## src/rtl/prog_loader_if.sv

```systemverilog
// Byte-stream and memory-port bundle between the program loader and its surroundings.
// The loader side takes the master modport: it drives the memory port and consumes the stream.
interface prog_loader_if #(
   parameter int ADDR_WIDTH = 16,
   parameter int DATA_WIDTH = 8
);
   logic                  s_valid;
   logic [DATA_WIDTH-1:0] s_data;
   logic                  s_ready;
   logic                  mem_we;
   logic [ADDR_WIDTH-1:0] mem_addr;
   logic [DATA_WIDTH-1:0] mem_din;
   logic [DATA_WIDTH-1:0] mem_dout;

   modport master (
      input  s_valid, s_data, mem_dout,
      output s_ready, mem_we, mem_addr, mem_din
   );

   modport slave (
      output s_valid, s_data, mem_dout,
      input  s_ready, mem_we, mem_addr, mem_din
   );
endinterface

```

## src/rtl/prog_loader.sv

```systemverilog
// Program loader: streams an image into memory, reads it back against a running checksum,
// and keeps the core in reset until the image has verified.
module prog_loader #(
   parameter int ADDR_WIDTH    = 16,
   parameter int DATA_WIDTH    = 8,
   parameter int DEPTH         = 32,
   parameter bit HOLD_AT_RESET = 1'b1
) (
   input  logic                  clk,
   input  logic                  reset,
   input  logic                  start,
   input  logic [ADDR_WIDTH-1:0] load_base,
   input  logic [ADDR_WIDTH-1:0] load_len,
   prog_loader_if.master         bus,
   output logic                  bus_own,
   output logic                  cpu_hold,
   output logic                  done,
   output logic                  error,
   output logic [1:0]            err_code,
   output logic [DATA_WIDTH-1:0] checksum
);

   typedef enum logic [2:0] {
      ST_IDLE,
      ST_LOAD,
      ST_VERIFY,
      ST_CHECK,
      ST_DONE,
      ST_ERROR
   } state_t;

   localparam logic [ADDR_WIDTH-1:0] ONE       = ADDR_WIDTH'(1);
   localparam logic [ADDR_WIDTH:0]   DEPTH_EXT = (ADDR_WIDTH+1)'(DEPTH);

   state_t                state_q, state_d;
   logic [ADDR_WIDTH-1:0] base_q, base_d;
   logic [ADDR_WIDTH-1:0] len_q, len_d;
   logic [ADDR_WIDTH-1:0] idx_q, idx_d;
   logic [DATA_WIDTH-1:0] load_sum_q, load_sum_d;
   logic [DATA_WIDTH-1:0] rd_sum_q, rd_sum_d;
   logic                  rd_en_q, rd_en_d;
   logic                  rd_dv_q, rd_dv_d;
   logic                  mem_we_q, mem_we_d;
   logic [ADDR_WIDTH-1:0] mem_addr_q, mem_addr_d;
   logic [DATA_WIDTH-1:0] mem_din_q, mem_din_d;
   logic                  bus_own_q, bus_own_d;
   logic                  cpu_hold_q, cpu_hold_d;
   logic                  done_q, done_d;
   logic                  error_q, error_d;
   logic [1:0]            err_code_q, err_code_d;
   logic [DATA_WIDTH-1:0] checksum_q, checksum_d;

   logic [ADDR_WIDTH:0]   end_addr;
   logic                  range_bad;
   logic                  start_ok;
   logic                  s_ready;
   logic                  handshake;
   logic                  last_idx;
   logic [DATA_WIDTH-1:0] final_sum;
   logic                  verify_ok;

   // End address is formed one bit wider so an image running past the top cannot wrap into range.
   assign end_addr  = {1'b0, load_base} + {1'b0, load_len};
   assign range_bad = end_addr > DEPTH_EXT;
   assign start_ok  = start && (state_q == ST_IDLE || state_q == ST_DONE || state_q == ST_ERROR);
   assign s_ready   = (state_q == ST_LOAD) && (idx_q < len_q);
   assign handshake = bus.s_valid && s_ready;
   assign last_idx  = (idx_q == len_q - ONE);
   assign final_sum = rd_sum_q + (rd_dv_q ? bus.mem_dout : '0);
   assign verify_ok = (final_sum == load_sum_q);

   always_ff @(posedge clk) begin
      if (reset) state_q <= ST_IDLE;
      else       state_q <= state_d;
   end

   // CHECK waits until the last read address has retired so final_sum includes the last byte.
   always_comb begin
      state_d = state_q;
      case (state_q)
         ST_IDLE, ST_DONE, ST_ERROR: begin
            if (start) begin
               if (range_bad)            state_d = ST_ERROR;
               else if (load_len == '0)  state_d = ST_DONE;
               else                      state_d = ST_LOAD;
            end
         end
         ST_LOAD:   if (handshake && last_idx) state_d = ST_VERIFY;
         ST_VERIFY: if (last_idx)              state_d = ST_CHECK;
         ST_CHECK:  if (!rd_en_q)              state_d = verify_ok ? ST_DONE : ST_ERROR;
         default:                              state_d = ST_IDLE;
      endcase
   end

   always_comb begin
      base_d     = base_q;
      len_d      = len_q;
      idx_d      = idx_q;
      load_sum_d = load_sum_q;
      rd_sum_d   = rd_dv_q ? final_sum : rd_sum_q;
      rd_en_d    = 1'b0;
      rd_dv_d    = rd_en_q;
      mem_we_d   = 1'b0;
      mem_addr_d = mem_addr_q;
      mem_din_d  = mem_din_q;
      bus_own_d  = bus_own_q;
      cpu_hold_d = cpu_hold_q;
      done_d     = done_q;
      error_d    = error_q;
      err_code_d = err_code_q;
      checksum_d = checksum_q;

      if (start_ok) begin
         done_d     = 1'b0;
         error_d    = 1'b0;
         err_code_d = 2'b00;
         checksum_d = '0;
         if (range_bad) begin
            error_d    = 1'b1;
            err_code_d = 2'b01;
         end else if (load_len == '0) begin
            done_d     = 1'b1;
            cpu_hold_d = 1'b0;
         end else begin
            base_d     = load_base;
            len_d      = load_len;
            idx_d      = '0;
            load_sum_d = '0;
            rd_sum_d   = '0;
            bus_own_d  = 1'b1;
            cpu_hold_d = 1'b1;
         end
      end

      case (state_q)
         ST_LOAD: begin
            if (handshake) begin
               mem_we_d   = 1'b1;
               mem_addr_d = base_q + idx_q;
               mem_din_d  = bus.s_data;
               load_sum_d = load_sum_q + bus.s_data;
               idx_d      = last_idx ? '0 : idx_q + ONE;
            end
         end
         ST_VERIFY: begin
            mem_addr_d = base_q + idx_q;
            rd_en_d    = 1'b1;
            idx_d      = idx_q + ONE;
         end
         ST_CHECK: begin
            if (!rd_en_q) begin
               bus_own_d  = 1'b0;
               checksum_d = load_sum_q;
               if (verify_ok) begin
                  done_d     = 1'b1;
                  cpu_hold_d = 1'b0;
               end else begin
                  error_d    = 1'b1;
                  err_code_d = 2'b10;
               end
            end
         end
         default: ;
      endcase
   end

   always_ff @(posedge clk) begin
      if (reset) begin
         base_q     <= '0;
         len_q      <= '0;
         idx_q      <= '0;
         load_sum_q <= '0;
         rd_sum_q   <= '0;
         rd_en_q    <= 1'b0;
         rd_dv_q    <= 1'b0;
         mem_we_q   <= 1'b0;
         mem_addr_q <= '0;
         mem_din_q  <= '0;
         bus_own_q  <= 1'b0;
         cpu_hold_q <= HOLD_AT_RESET;
         done_q     <= 1'b0;
         error_q    <= 1'b0;
         err_code_q <= 2'b00;
         checksum_q <= '0;
      end else begin
         base_q     <= base_d;
         len_q      <= len_d;
         idx_q      <= idx_d;
         load_sum_q <= load_sum_d;
         rd_sum_q   <= rd_sum_d;
         rd_en_q    <= rd_en_d;
         rd_dv_q    <= rd_dv_d;
         mem_we_q   <= mem_we_d;
         mem_addr_q <= mem_addr_d;
         mem_din_q  <= mem_din_d;
         bus_own_q  <= bus_own_d;
         cpu_hold_q <= cpu_hold_d;
         done_q     <= done_d;
         error_q    <= error_d;
         err_code_q <= err_code_d;
         checksum_q <= checksum_d;
      end
   end

   assign bus.s_ready  = s_ready;
   assign bus.mem_we   = mem_we_q;
   assign bus.mem_addr = mem_addr_q;
   assign bus.mem_din  = mem_din_q;
   assign bus_own      = bus_own_q;
   assign cpu_hold     = cpu_hold_q;
   assign done         = done_q;
   assign error        = error_q;
   assign err_code     = err_code_q;
   assign checksum     = checksum_q;

endmodule

```

## src/flat_wrapper.sv

```systemverilog
// flat-port wrapper written by rule: the top's interface ports become plain ports
module prog_loader_flat 
#(
   parameter int ADDR_WIDTH    = 16,
   parameter int DATA_WIDTH    = 8,
   parameter int DEPTH         = 32,
   parameter bit HOLD_AT_RESET = 1'b1
)
  (clk, reset, start, load_base, load_len, bus_own, cpu_hold, done, error, err_code, checksum, bus_s_valid, bus_s_data, bus_mem_dout, bus_s_ready, bus_mem_we, bus_mem_addr, bus_mem_din);
  prog_loader_if #(.ADDR_WIDTH(ADDR_WIDTH), .DATA_WIDTH(DATA_WIDTH)) bus_i ();
  input  logic clk;
  input  logic reset;
  input  logic start;
  input  logic [ADDR_WIDTH-1:0] load_base;
  input  logic [ADDR_WIDTH-1:0] load_len;
  output logic bus_own;
  output logic cpu_hold;
  output logic done;
  output logic error;
  output logic [1:0] err_code;
  output logic [DATA_WIDTH-1:0] checksum;
  input wire logic [$bits(bus_i.s_valid)-1:0] bus_s_valid;
  input wire logic [$bits(bus_i.s_data)-1:0] bus_s_data;
  input wire logic [$bits(bus_i.mem_dout)-1:0] bus_mem_dout;
  output wire logic [$bits(bus_i.s_ready)-1:0] bus_s_ready;
  output wire logic [$bits(bus_i.mem_we)-1:0] bus_mem_we;
  output wire logic [$bits(bus_i.mem_addr)-1:0] bus_mem_addr;
  output wire logic [$bits(bus_i.mem_din)-1:0] bus_mem_din;
  assign bus_i.s_valid = bus_s_valid;
  assign bus_i.s_data = bus_s_data;
  assign bus_i.mem_dout = bus_mem_dout;
  assign bus_s_ready = bus_i.s_ready;
  assign bus_mem_we = bus_i.mem_we;
  assign bus_mem_addr = bus_i.mem_addr;
  assign bus_mem_din = bus_i.mem_din;
  prog_loader #(.ADDR_WIDTH(ADDR_WIDTH), .DATA_WIDTH(DATA_WIDTH), .DEPTH(DEPTH), .HOLD_AT_RESET(HOLD_AT_RESET)) u_core (.clk(clk), .reset(reset), .start(start), .load_base(load_base), .load_len(load_len), .bus(bus_i), .bus_own(bus_own), .cpu_hold(cpu_hold), .done(done), .error(error), .err_code(err_code), .checksum(checksum));
endmodule
```

## config.mk

```make
export PLATFORM = asap7
export DESIGN_NAME = prog_loader_flat
export DESIGN_NICKNAME = d
export VERILOG_FILES = /design/src/rtl/prog_loader_if.sv /design/src/rtl/prog_loader.sv /design/src/flat_wrapper.sv
export SDC_FILE = /design/constraint.sdc
export NUM_CORES = 1
export LEC_CHECK = 0
export ABC_AREA = 1
export BUFFER_PORTS_ARGS = -buffer_cell BUFx4_ASAP7_75t_R
export CAP_MARGIN = 20
export CELL_PAD_IN_SITES_DETAIL_PLACEMENT = 1
export CELL_PAD_IN_SITES_GLOBAL_PLACEMENT = 2
export CORE_ASPECT_RATIO = 2
export CORE_UTILIZATION = 36
export CORNER = WC
export CTS_BUF_LIST = BUFx4_ASAP7_75t_R BUFx8_ASAP7_75t_R
export CTS_CLUSTER_SIZE = 30
export DETAILED_ROUTE_END_ITERATION = 8
export PLACE_DENSITY_LB_ADDON = 0.1
export SYNTH_ARGS = -nofsm -noshare
export SYNTH_HDL_FRONTEND = slang
export SYNTH_SLANG_ARGS = --single-unit
export TNS_END_PERCENT = 10
```

## constraint.sdc

```tcl
# times in ps, capacitances in fF
create_clock -name clk -period 770 [get_ports clk]
set_input_delay 115.5 -clock clk [delete_from_list [all_inputs] [get_ports clk]]
set_output_delay 115.5 -clock clk [all_outputs]
set_load 3 [all_outputs]
```

**After elaboration in Yosys (flattened, before gate mapping)**

Cells that the tools add are included.

- Memories kept: 0
- Bits in read-only memories: 0
- Flip-flop bits (word level): 108
- Bits in latches: 0
- Input port bits: 52
- Bits in writable memories: 0
- Output and inout bits: 40

- Mux-type cells: 58
- Bitwise logic cells: 3
- Equality and inequality tests: 12
- Shifts and indexed selects: 0
- $mul: 0
- $lt $le $gt $ge: 2
- Reductions and logical operators: 15
- Add/subtract/negate cells: 6
- Divide/modulo/power cells: 0

Operator list:

| cell | number |
|---|---|
| 2-to-1 mux 8 bit | 13 |
| 2-to-1 mux 16 bit | 6 |
| one-hot mux 16 bit (2 select lines) | 2 |
| 2-to-1 mux 1 bit | 26 |
| 2-to-1 mux 3 bit | 6 |
| adder 16 x 16 -> 17 bit | 1 |
| > comparator 17 x 6 -> 1 bit (second input constant) | 1 |
| adder 16 x 1 -> 16 bit (second input constant) | 1 |
| adder 16 bit | 1 |
| adder 8 bit | 2 |
| equality test 16 bit | 1 |
| zero test 16 bit | 1 |
| less-than comparator 16 bit | 1 |
| subtractor 16 x 1 -> 16 bit (second input constant) | 1 |
| one-hot mux 3 bit (4 select lines) | 1 |
| equality test 8 bit | 1 |
| 2-to-1 mux 2 bit | 4 |
| equality test 3 x 2 -> 1 bit (second input constant) | 2 |
| equality test 3 bit (second input constant) | 2 |
| != test 2 bit (second input constant) | 3 |
| logical AND 1 bit | 4 |
| != test 2 x 1 -> 1 bit (second input constant) | 2 |
| AND reduction 2 bit | 2 |
| AND reduction 4 bit | 1 |
| other kinds (8) | 11 |

**Longest topological paths before layout**

Gate-level depths: netlist (run 1).

- Depth in word-level cells: 8
- Mapped depth: 19
- Gate-level depth less buffers: 18

**Least setup slack after synthesis (run 1)**

Ideal clock, no wire load.

- Path type: register to register
- Start: register u_core.rd_dv_q
- End: register u_core.err_code_q[0], in the netlist u_core.err_code[0]
- Data required time: 740.0 ps
- Data arrival time: 828.2 ps
- Setup time: 30.0 ps
- Clock period less this slack: 858.2 ps
- Slack: -88.2 ps
- Stages on the path, launching flop included: 16
- Path through: DFFHQNx1 INVx1 AND3x1 INVx1 AO22x1 OAI21x1 OAI21x1 AO21x1 FAx1 FAx1 XOR2x2 OR4x1 AOI21x1 AND5x1 OR3x1 AND4x1

- Cells in the longest elaborated chain, start to end: 6

RTL lines:

| what | RTL line | RTL |
|---|---|---|
| start, declared | prog_loader.sv:42 | `logic rd_dv_q, rd_dv_d;` |
| start signal, assigned | prog_loader.sv:192 | `rd_dv_q <= rd_dv_d;` |
| 2-to-1 mux 8 bit | prog_loader.sv:69 | `assign final_sum = rd_sum_q + (rd_dv_q ? bus.mem_dout : '0);` |
| adder 8 bit | prog_loader.sv:69 |  |
| equality test 8 bit | prog_loader.sv:70 | `assign verify_ok = (final_sum == load_sum_q);` |
| 2-to-1 mux 2 bit | prog_loader.sv:154 | `if (verify_ok) begin` |
| 2-to-1 mux 2 bit | prog_loader.sv:151 | `if (!rd_en_q) begin` |
| 2-to-1 mux 2 bit | prog_loader.sv:135 | `case (state_q)` |
| end signal, assigned | prog_loader.sv:200 | `err_code_q <= err_code_d;` |
| end, declared | prog_loader.sv:50 | `logic [1:0] err_code_q, err_code_d;` |

No other way between the ends.
A chain may end at the register's enable or synchronous reset.

**Worst setup path after layout (run 1)**

- Start: register u_core.rd_dv_q
- End: register u_core.done_q, in the netlist u_core.done

- Cells in the longest elaborated chain, start to end: 6

RTL lines:

| what | RTL line | RTL |
|---|---|---|
| 2-to-1 mux 8 bit | prog_loader.sv:69 |  |
| adder 8 bit | prog_loader.sv:69 |  |
| equality test 8 bit | prog_loader.sv:70 |  |
| 2-to-1 mux 1 bit | prog_loader.sv:154 |  |
| 2-to-1 mux 1 bit | prog_loader.sv:151 |  |
| 2-to-1 mux 1 bit | prog_loader.sv:135 |  |
| end signal, assigned | prog_loader.sv:198 | `done_q <= done_d;` |
| end, declared | prog_loader.sv:48 | `logic done_q, done_d;` |

No other way between the ends.

==> impl_metrics.csv, run 1 <==
group,metric,value,unit
synthesis,syn_avg_cell_area,0.1187,um2
synthesis,ys_seq_area_share,26.74,%
clock_network,clk_pin_slew,33,ps
finish,fin_area,135.0,um2
timing,maxSlewViolCount,0,
synthesis,yosys_warnings,1,
place,gp_congestion,0.5390,
global_routing,grtUsageTotal,8.020,%
min_path,min_from,"load_base[0]",
global_routing,grt_max_degree,37,
detailed_routing,viasPerCell,5.944,
finish,final_layout_size_suffix_gt1_share,32.88,%
global_routing,grt-ovfl-total,0,
detailed_routing,finalWirelength,2538,um
timing,rsz0062_at_grt,"yes",
floorplanning,die_w,14.79,um
floorplanning,die_h,27.58,um
setup_path,worstSetupPathType,"flop to flop",
synthesis,synthSimpleGateAreaFrac,27.38,%
clock_network,cts_sinks,108,
timing,fin_skew,7.269,ps
outcome,status,"complete, no violations",
synthesis,synth-seq-cells,108,
flow_run,cap_violations,0,
floorplanning,rows,94,
place,place_area,132.4,um2
detailed_routing,postRouteAntennaNets,0,
setup_path,r2r_start,"u_core.rd_dv_q$_SDFF_PP0_",
synthesis,syn-num-nets,1058,
floorplanning,dieArea,407.9,um2
synthesis,synth_top_area_share,26.74,%
synthesis,synth_area,117.8,um2
setup_path,required,827,ps
clock_network,cts_buffers,9,
setup_path,worstSetupEndpointType,"flop",
detailed_routing,drt_iter0_markers,54,
setup_path,critPathLaunchType,"flop",
timing,holdWs,78.79,ps
timing,fin_crit_sh,95.93,%
place,hpwl,2122,um
detailed_routing,vias,7626,
detailed_routing,avgRoutedWirePerCell,1.978,um
floorplanning,io_pins,92,
setup_path,worstSetupStartpoint,"u_core.rd_dv_q$_SDFF_PP0_",
pwr,p_leak,1815,nW
clock_network,cts_root_buf,"BUFx8",
floorplanning,core,323.4,um2
global_routing,grt_pass1_wl,4050,um
global_routing,grt_pass1_vias,8093,
pwr,p_per_area,3080,nW/um2
clock_network,hold_buffers,0,
timing,max-slew-margin-rel,45.67,%
floorplanning,initial_core_util,36.41,%
clock_network,cts_tree,"built",
detailed_routing,drc,0,
finish,antenna_cells,0,
clock_network,htree_levels,3,
detailed_routing,firstDrtPassIters,4,
pwr,irDropWorstVdd,932.4,uV
pwr,finalPower,0.4159,mW
finish,nNetsFinal,1156,
synthesis,synthArstFlopShare,0,%
place,portBuffers,91,
synthesis,synth_comb_area_leader,"simple AND/OR/NAND/NOR gates",
finish,area_delta_synth_final,14.64,%
clock_network,cts.path.max_buffers,2,
synthesis,synthDistinctLibCells,36,
timing,worst_pin_slew,173.9,ps
synthesis,ys.flop_type,"DFFHQNx1",
timing,max_freq,1354,MHz
min_path,hold_path.class,"primary input to flop",
timing,hold_viol,0,
clock_network,clk_latency,85,ps
timing,fin_crit,738.6,ps
synthesis,synth_xor_area_share,12.12,%
synthesis,synthAdderAreaFrac,2.983,%
timing,setup_violations,0,
synthesis,yosysTopAreaCell,"DFFHQNx1",
setup_path,cp_max_fo,3,
clock_network,post-cts-setup-buffer-count,0,
setup_path,cp.arrival,796,ps
synthesis,synthTopCellsByArea,"DFFHQNx1, XOR2x2, NAND2x1",
synthesis,synthCells,992,
synthesis,synth_compound_area_share,21.81,%
-- flip-flops by register name (all words and copies together) (netlist names) --
| register | cells |
|---|---|
| u_core.error | 1 |
| u_core.state_q | 3 |
| u_core.bus.mem_we | 1 |
| u_core.rd_sum_q | 8 |
| u_core.bus_own | 1 |
| u_core.rd_dv_d | 1 |
| u_core.load_sum_q | 8 |
| u_core.cpu_hold | 1 |
| u_core.len_q | 16 |
| u_core.err_code | 2 |
| u_core.idx_q | 16 |
| u_core.base_q | 16 |
| u_core.rd_dv_q | 1 |
| u_core.checksum | 8 |
| u_core.bus.mem_din | 8 |
| u_core.bus.mem_addr | 16 |
| u_core.done | 1 |
-- layout by cell type, fill, tap and decap left out, types with 7 or more instances in the layout --
cell type,count
AND2x2,58
AND3x1,20
AO21x1,26
AO32x1,8
AOI21x1,80
BUFx2,21
BUFx4,91
BUFx8,9
DFFHQNx1,108
FAx1,14
INVx1,170
NAND2x1,114
NAND3x1,15
NOR2x1,85
NOR3x1,7
OA21x2,44
OAI21x1,60
OR3x1,11
XNOR2x2,23
XOR2x2,66
-- through the flow --
step                setup TNS (ps)  setup WS, ps  utilization [%]  instances
CTS                              0         4.106            41.67       1283
global placement            -50.56        -17.20            40.93       1267
detailed placement          -104.0        -26.01            40.93       1267
finish                           0         31.36            41.75       1283
global route                -4.164        -2.089            41.75       1283
floorplan                   -160.5        -58.12                -        992
-- logic make-up after synthesis --
group                      after synthesis
adders and majority gates               19
and+or+nand+nor                        338
xor gates and xnor gates                89
buffers and inverters                  209
AOI/OAI and AO/OA                      229
DFF                                    108
-- report_power, final --
part           internal [mW]  total (mW)  leakage (nW)  switching (mW)
Sequential             0.158       0.165           276         0.00729
Clock                 0.0349      0.0836          39.4          0.0487
Combinational         0.0713       0.167          1500          0.0942
-- metal layers --
layer,global-route usage [%],vias up,wire length (um)
M5,1.690,0,49
M1,-,3273,-
M2,13.88,4178,846
M6,0,0,0
M3,20.33,136,1542
M4,2.061,39,98
M7,0,-,0
-- cell type report --
| cell class | instances | area, um2 |
|---|---|---|
| Fill cell | 2139 | 188.4 |
| Multi-Input combinational cell | 675 | 76.09 |
| Sequential cell | 108 | 31.49 |
| Timing Repair Buffer | 120 | 11.75 |
| Inverter | 176 | 7.815 |
| Tap cell | 188 | 5.482 |
| Clock buffer | 9 | 1.575 |
| Clock inverter | 7 | 0.8165 |
-- synth_stat cells, types with 6 or more instances --
library cell / count
NAND2x1: 114
OR3x1: 11
NOR3x1: 7
AO21x1: 26
INVx1: 173
AND3x1: 21
OR2x2: 6
OA21x2: 44
OAI21x1: 60
AOI21x1: 80
XNOR2x2: 23
XOR2x2: 66
AO32x1: 8
NOR2x1: 86
FAx1: 14
AND2x2: 58
BUFx2: 25
NAND3x1: 15
DFFHQNx1: 108
-- critical path, stage by stage, from the launching register on --
cell      delay (ps)
DFFHQNx1          89
BUFx3             43
NOR2x2            19
NAND2x1           14
AO22x2            41
OAI21x1           27
OAI21x1           22
AO21x1            39
FAx1              49
FAx1             106
XOR2x2            54
OR4x1             55
AOI21x1           24
AND5x2            56
AND2x2            36
AOI21x1           17
AOI21x1           20
-- timing repair --
item,4_1_cts,5_1_grt
endpoints found under the setup margin,0,6
resized for setup,0,3
endpoints found under the hold margin,0,0
-- final timing paths --
kind                            depth (start not counted)                             end  slack, ps
worst min register to register                          1  u_core.base_q[15]$_SDFFE_PP0P_         83
worst max-delay path                                   16          u_core.done$_SDFF_PP0_         31
worst max register to register                         16          u_core.done$_SDFF_PP0_         31
worst min-delay path                                    3   u_core.base_q[0]$_SDFFE_PP0P_         79
(Power assumes the default switching activity.)
==> inputs of run 2 (changes only) <==
RECOVER_POWER = 50   (was default)
SLEW_MARGIN = 20   (was default)
==> run 2 against run 1 <==
  * Core utilization is 0.081 points lower
  * Sequential power about the same
  * First-iteration DRC count up 5.6%
  * Via count grew 0.24%
  * Clock power hardly changed
  * Final area decreased by 0.19%
  * Count of clock-buffer cells in the layout unchanged
  * Register-to-register slack is essentially flat
  * Clock skew is essentially flat
  * Final cell count unchanged
  * Global-route usage unchanged
  * Flip-flop and latch count unchanged
  * Largest cell class unchanged
==> impl_metrics.csv, run 2 (synthesis results as in run 1) <==
group,metric,value,unit
floorplanning,dieArea,407.9,um2
clock_network,cts_sinks,108,
finish,area_delta_synth_final,14.42,%
timing,hold_viol,0,
finish,final_layout_size_suffix_gt1_share,32.51,%
detailed_routing,vias,7644,
global_routing,grt_pass1_vias,8093,
finish,antenna_cells,0,
finish,fill_cells,2139,
floorplanning,io_pins,92,
detailed_routing,postRouteAntennaNets,0,
clock_network,clk_latency,85,ps
place,dp_slack,-26.01,ps
clock_network,cts_tree,"built",
clock_network,cts_buffers,9,
timing,rsz0062_at_grt,"yes",
pwr,irDropWorstVdd,934.6,uV
timing,max_freq,1355,MHz
global_routing,grt_max_degree,37,
outcome,status,"complete, no violations",
clock_network,cts.path.max_buffers,2,
floorplanning,die_h,27.58,um
timing,maxSlewViolCount,0,
setup_path,worstSetupEndpointType,"flop",
finish,final_common_cell,"INVx1",
flow_run,cap_violations,0,
timing,worst_pin_slew,171.4,ps
detailed_routing,viasPerCell,5.958,
detailed_routing,avgRoutedWirePerCell,1.979,um
pwr,finalPower,0.4155,mW
setup_path,cp_max_fo,3,
setup_path,critPathLaunchType,"flop",
place,gp_congestion,0.5390,
floorplanning,core,323.4,um2
detailed_routing,drt_iter0_markers,57,
timing,setup-tns-final,0,ps
global_routing,grt-ovfl-total,0,
min_path,hold_path.class,"primary input to flop",
timing,max-slew-margin-rel,46.43,%
floorplanning,die_w,14.79,um
global_routing,grtUsageTotal,8.020,%
pwr,p_leak,1810,nW
timing,fin_crit,737.9,ps
floorplanning,rows,94,
detailed_routing,drc,0,
timing,fin_crit_sh,95.83,%
timing,setup_violations,0,
setup_path,required,828,ps
clock_network,htree_levels,3,
clock_network,clk_pin_slew,33,ps
timing,fin_skew,7.258,ps
detailed_routing,firstDrtPassIters,4,
timing,timing.final.ws_setup,32.14,ps
clock_network,cts_root_buf,"BUFx8",
pwr,p_per_area,3083,nW/um2
finish,final_cell_mix,"INVx1, NAND2x1, DFFHQNx1, BUFx4, NOR2x1",
setup_path,worstSetupPathType,"flop to flop",
global_routing,grt_pass1_wl,4050,um
clock_network,hold_buffers,0,
finish,nNetsFinal,1156,
setup_path,cp.arrival,796,ps
place,hpwl,2122,um
floorplanning,initial_core_util,36.41,%
detailed_routing,finalWirelength,2539,um
place,portBuffers,91,
==> run 2: cell types whose count changed in the layout (fill, tap and decap cells not counted) <==
| cell | delta |
|---|---|
| BUFx2 | +1 |
| BUFx6f | -1 |
| INVx1 | +1 |
| INVx2 | -1 |
| NAND2x1 | +3 |
| NAND2x2 | -3 |
==> run 2: final cells by class <==
class	count	area (um2)	area share, %
timing repair buffer	120	11.68	8.666
multi-input combinational	675	75.92	56.33
sequential	108	31.49	23.37
clock inverter	7	0.8165	0.6059
inverter	176	7.800	5.788
clock buffer	9	1.575	1.168
tap	188	5.482	4.068
==> run 2: metal layers <==
layer / vias to the layer above / GRT usage, % / wire length [um]
M7: - / 0 / 0
M6: 0 / 0 / 0
M5: 0 / 1.690 / 49
M3: 139 / 20.33 / 1537
M4: 37 / 2.061 / 105
M2: 4195 / 13.88 / 846
M1: 3273 / - / -
==> run 2: worst max-delay path, stage by stage (launching register included) <==
cell and delay, ps:
DFFHQNx1 89, BUFx3 43, NOR2x2 19, NAND2x1 14, AO22x2 41, OAI21x1 27
OAI21x1 22, AO21x1 39, FAx1 49, FAx1 106, XOR2x2 54, OR4x1 55
AOI21x1 24, AND5x2 56, AND2x2 36, AOI21x1 17, AOI21x1 20
==> run 2: final timing paths <==
path | depth (start not counted) | from | slack [ps] | endpoint
worst max-delay path | 16 | u_core.rd_dv_q$_SDFF_PP0_ | 32 | u_core.done$_SDFF_PP0_
worst min-delay path | 3 | load_base[0] | 79 | u_core.base_q[0]$_SDFFE_PP0P_
worst max register to register | 16 | u_core.rd_dv_q$_SDFF_PP0_ | 32 | u_core.done$_SDFF_PP0_
worst min register to register | 1 | u_core.base_q[15]$_SDFFE_PP0P_ | 83 | u_core.base_q[15]$_SDFFE_PP0P_
==> run 2: metrics by stage <==
stage / instance area [um2] / std cells / utilization, % / hold WS, ps
2_1_floorplan: 118.0 / 992 / - / 75.57
3_3_place_gp: 132.4 / 1267 / 40.93 / 82.28
3_5_place_dp: 132.4 / 1267 / 40.93 / 82.88
4_1_cts: 134.8 / 1283 / 41.67 / 75.45
5_1_grt: 134.8 / 1283 / 41.67 / 73.59
6_report: 134.8 / 1283 / 41.67 / 78.53
==> run 2: repair_timing <==
| item | in CTS | in global routing |
|---|---|---|
| setup endpoints to repair | 0 | 6 |
| resized for setup | 0 | 3 |
| setup buffers | 0 | 0 |
==> run 2: power by group <==
group	internal [mW]	leakage (nW)	switching [mW]	total (mW)
logic	0.0712	1500	0.0939	0.167
clock network	0.0349	39.4	0.0487	0.0837
registers	0.158	276	0.00729	0.165
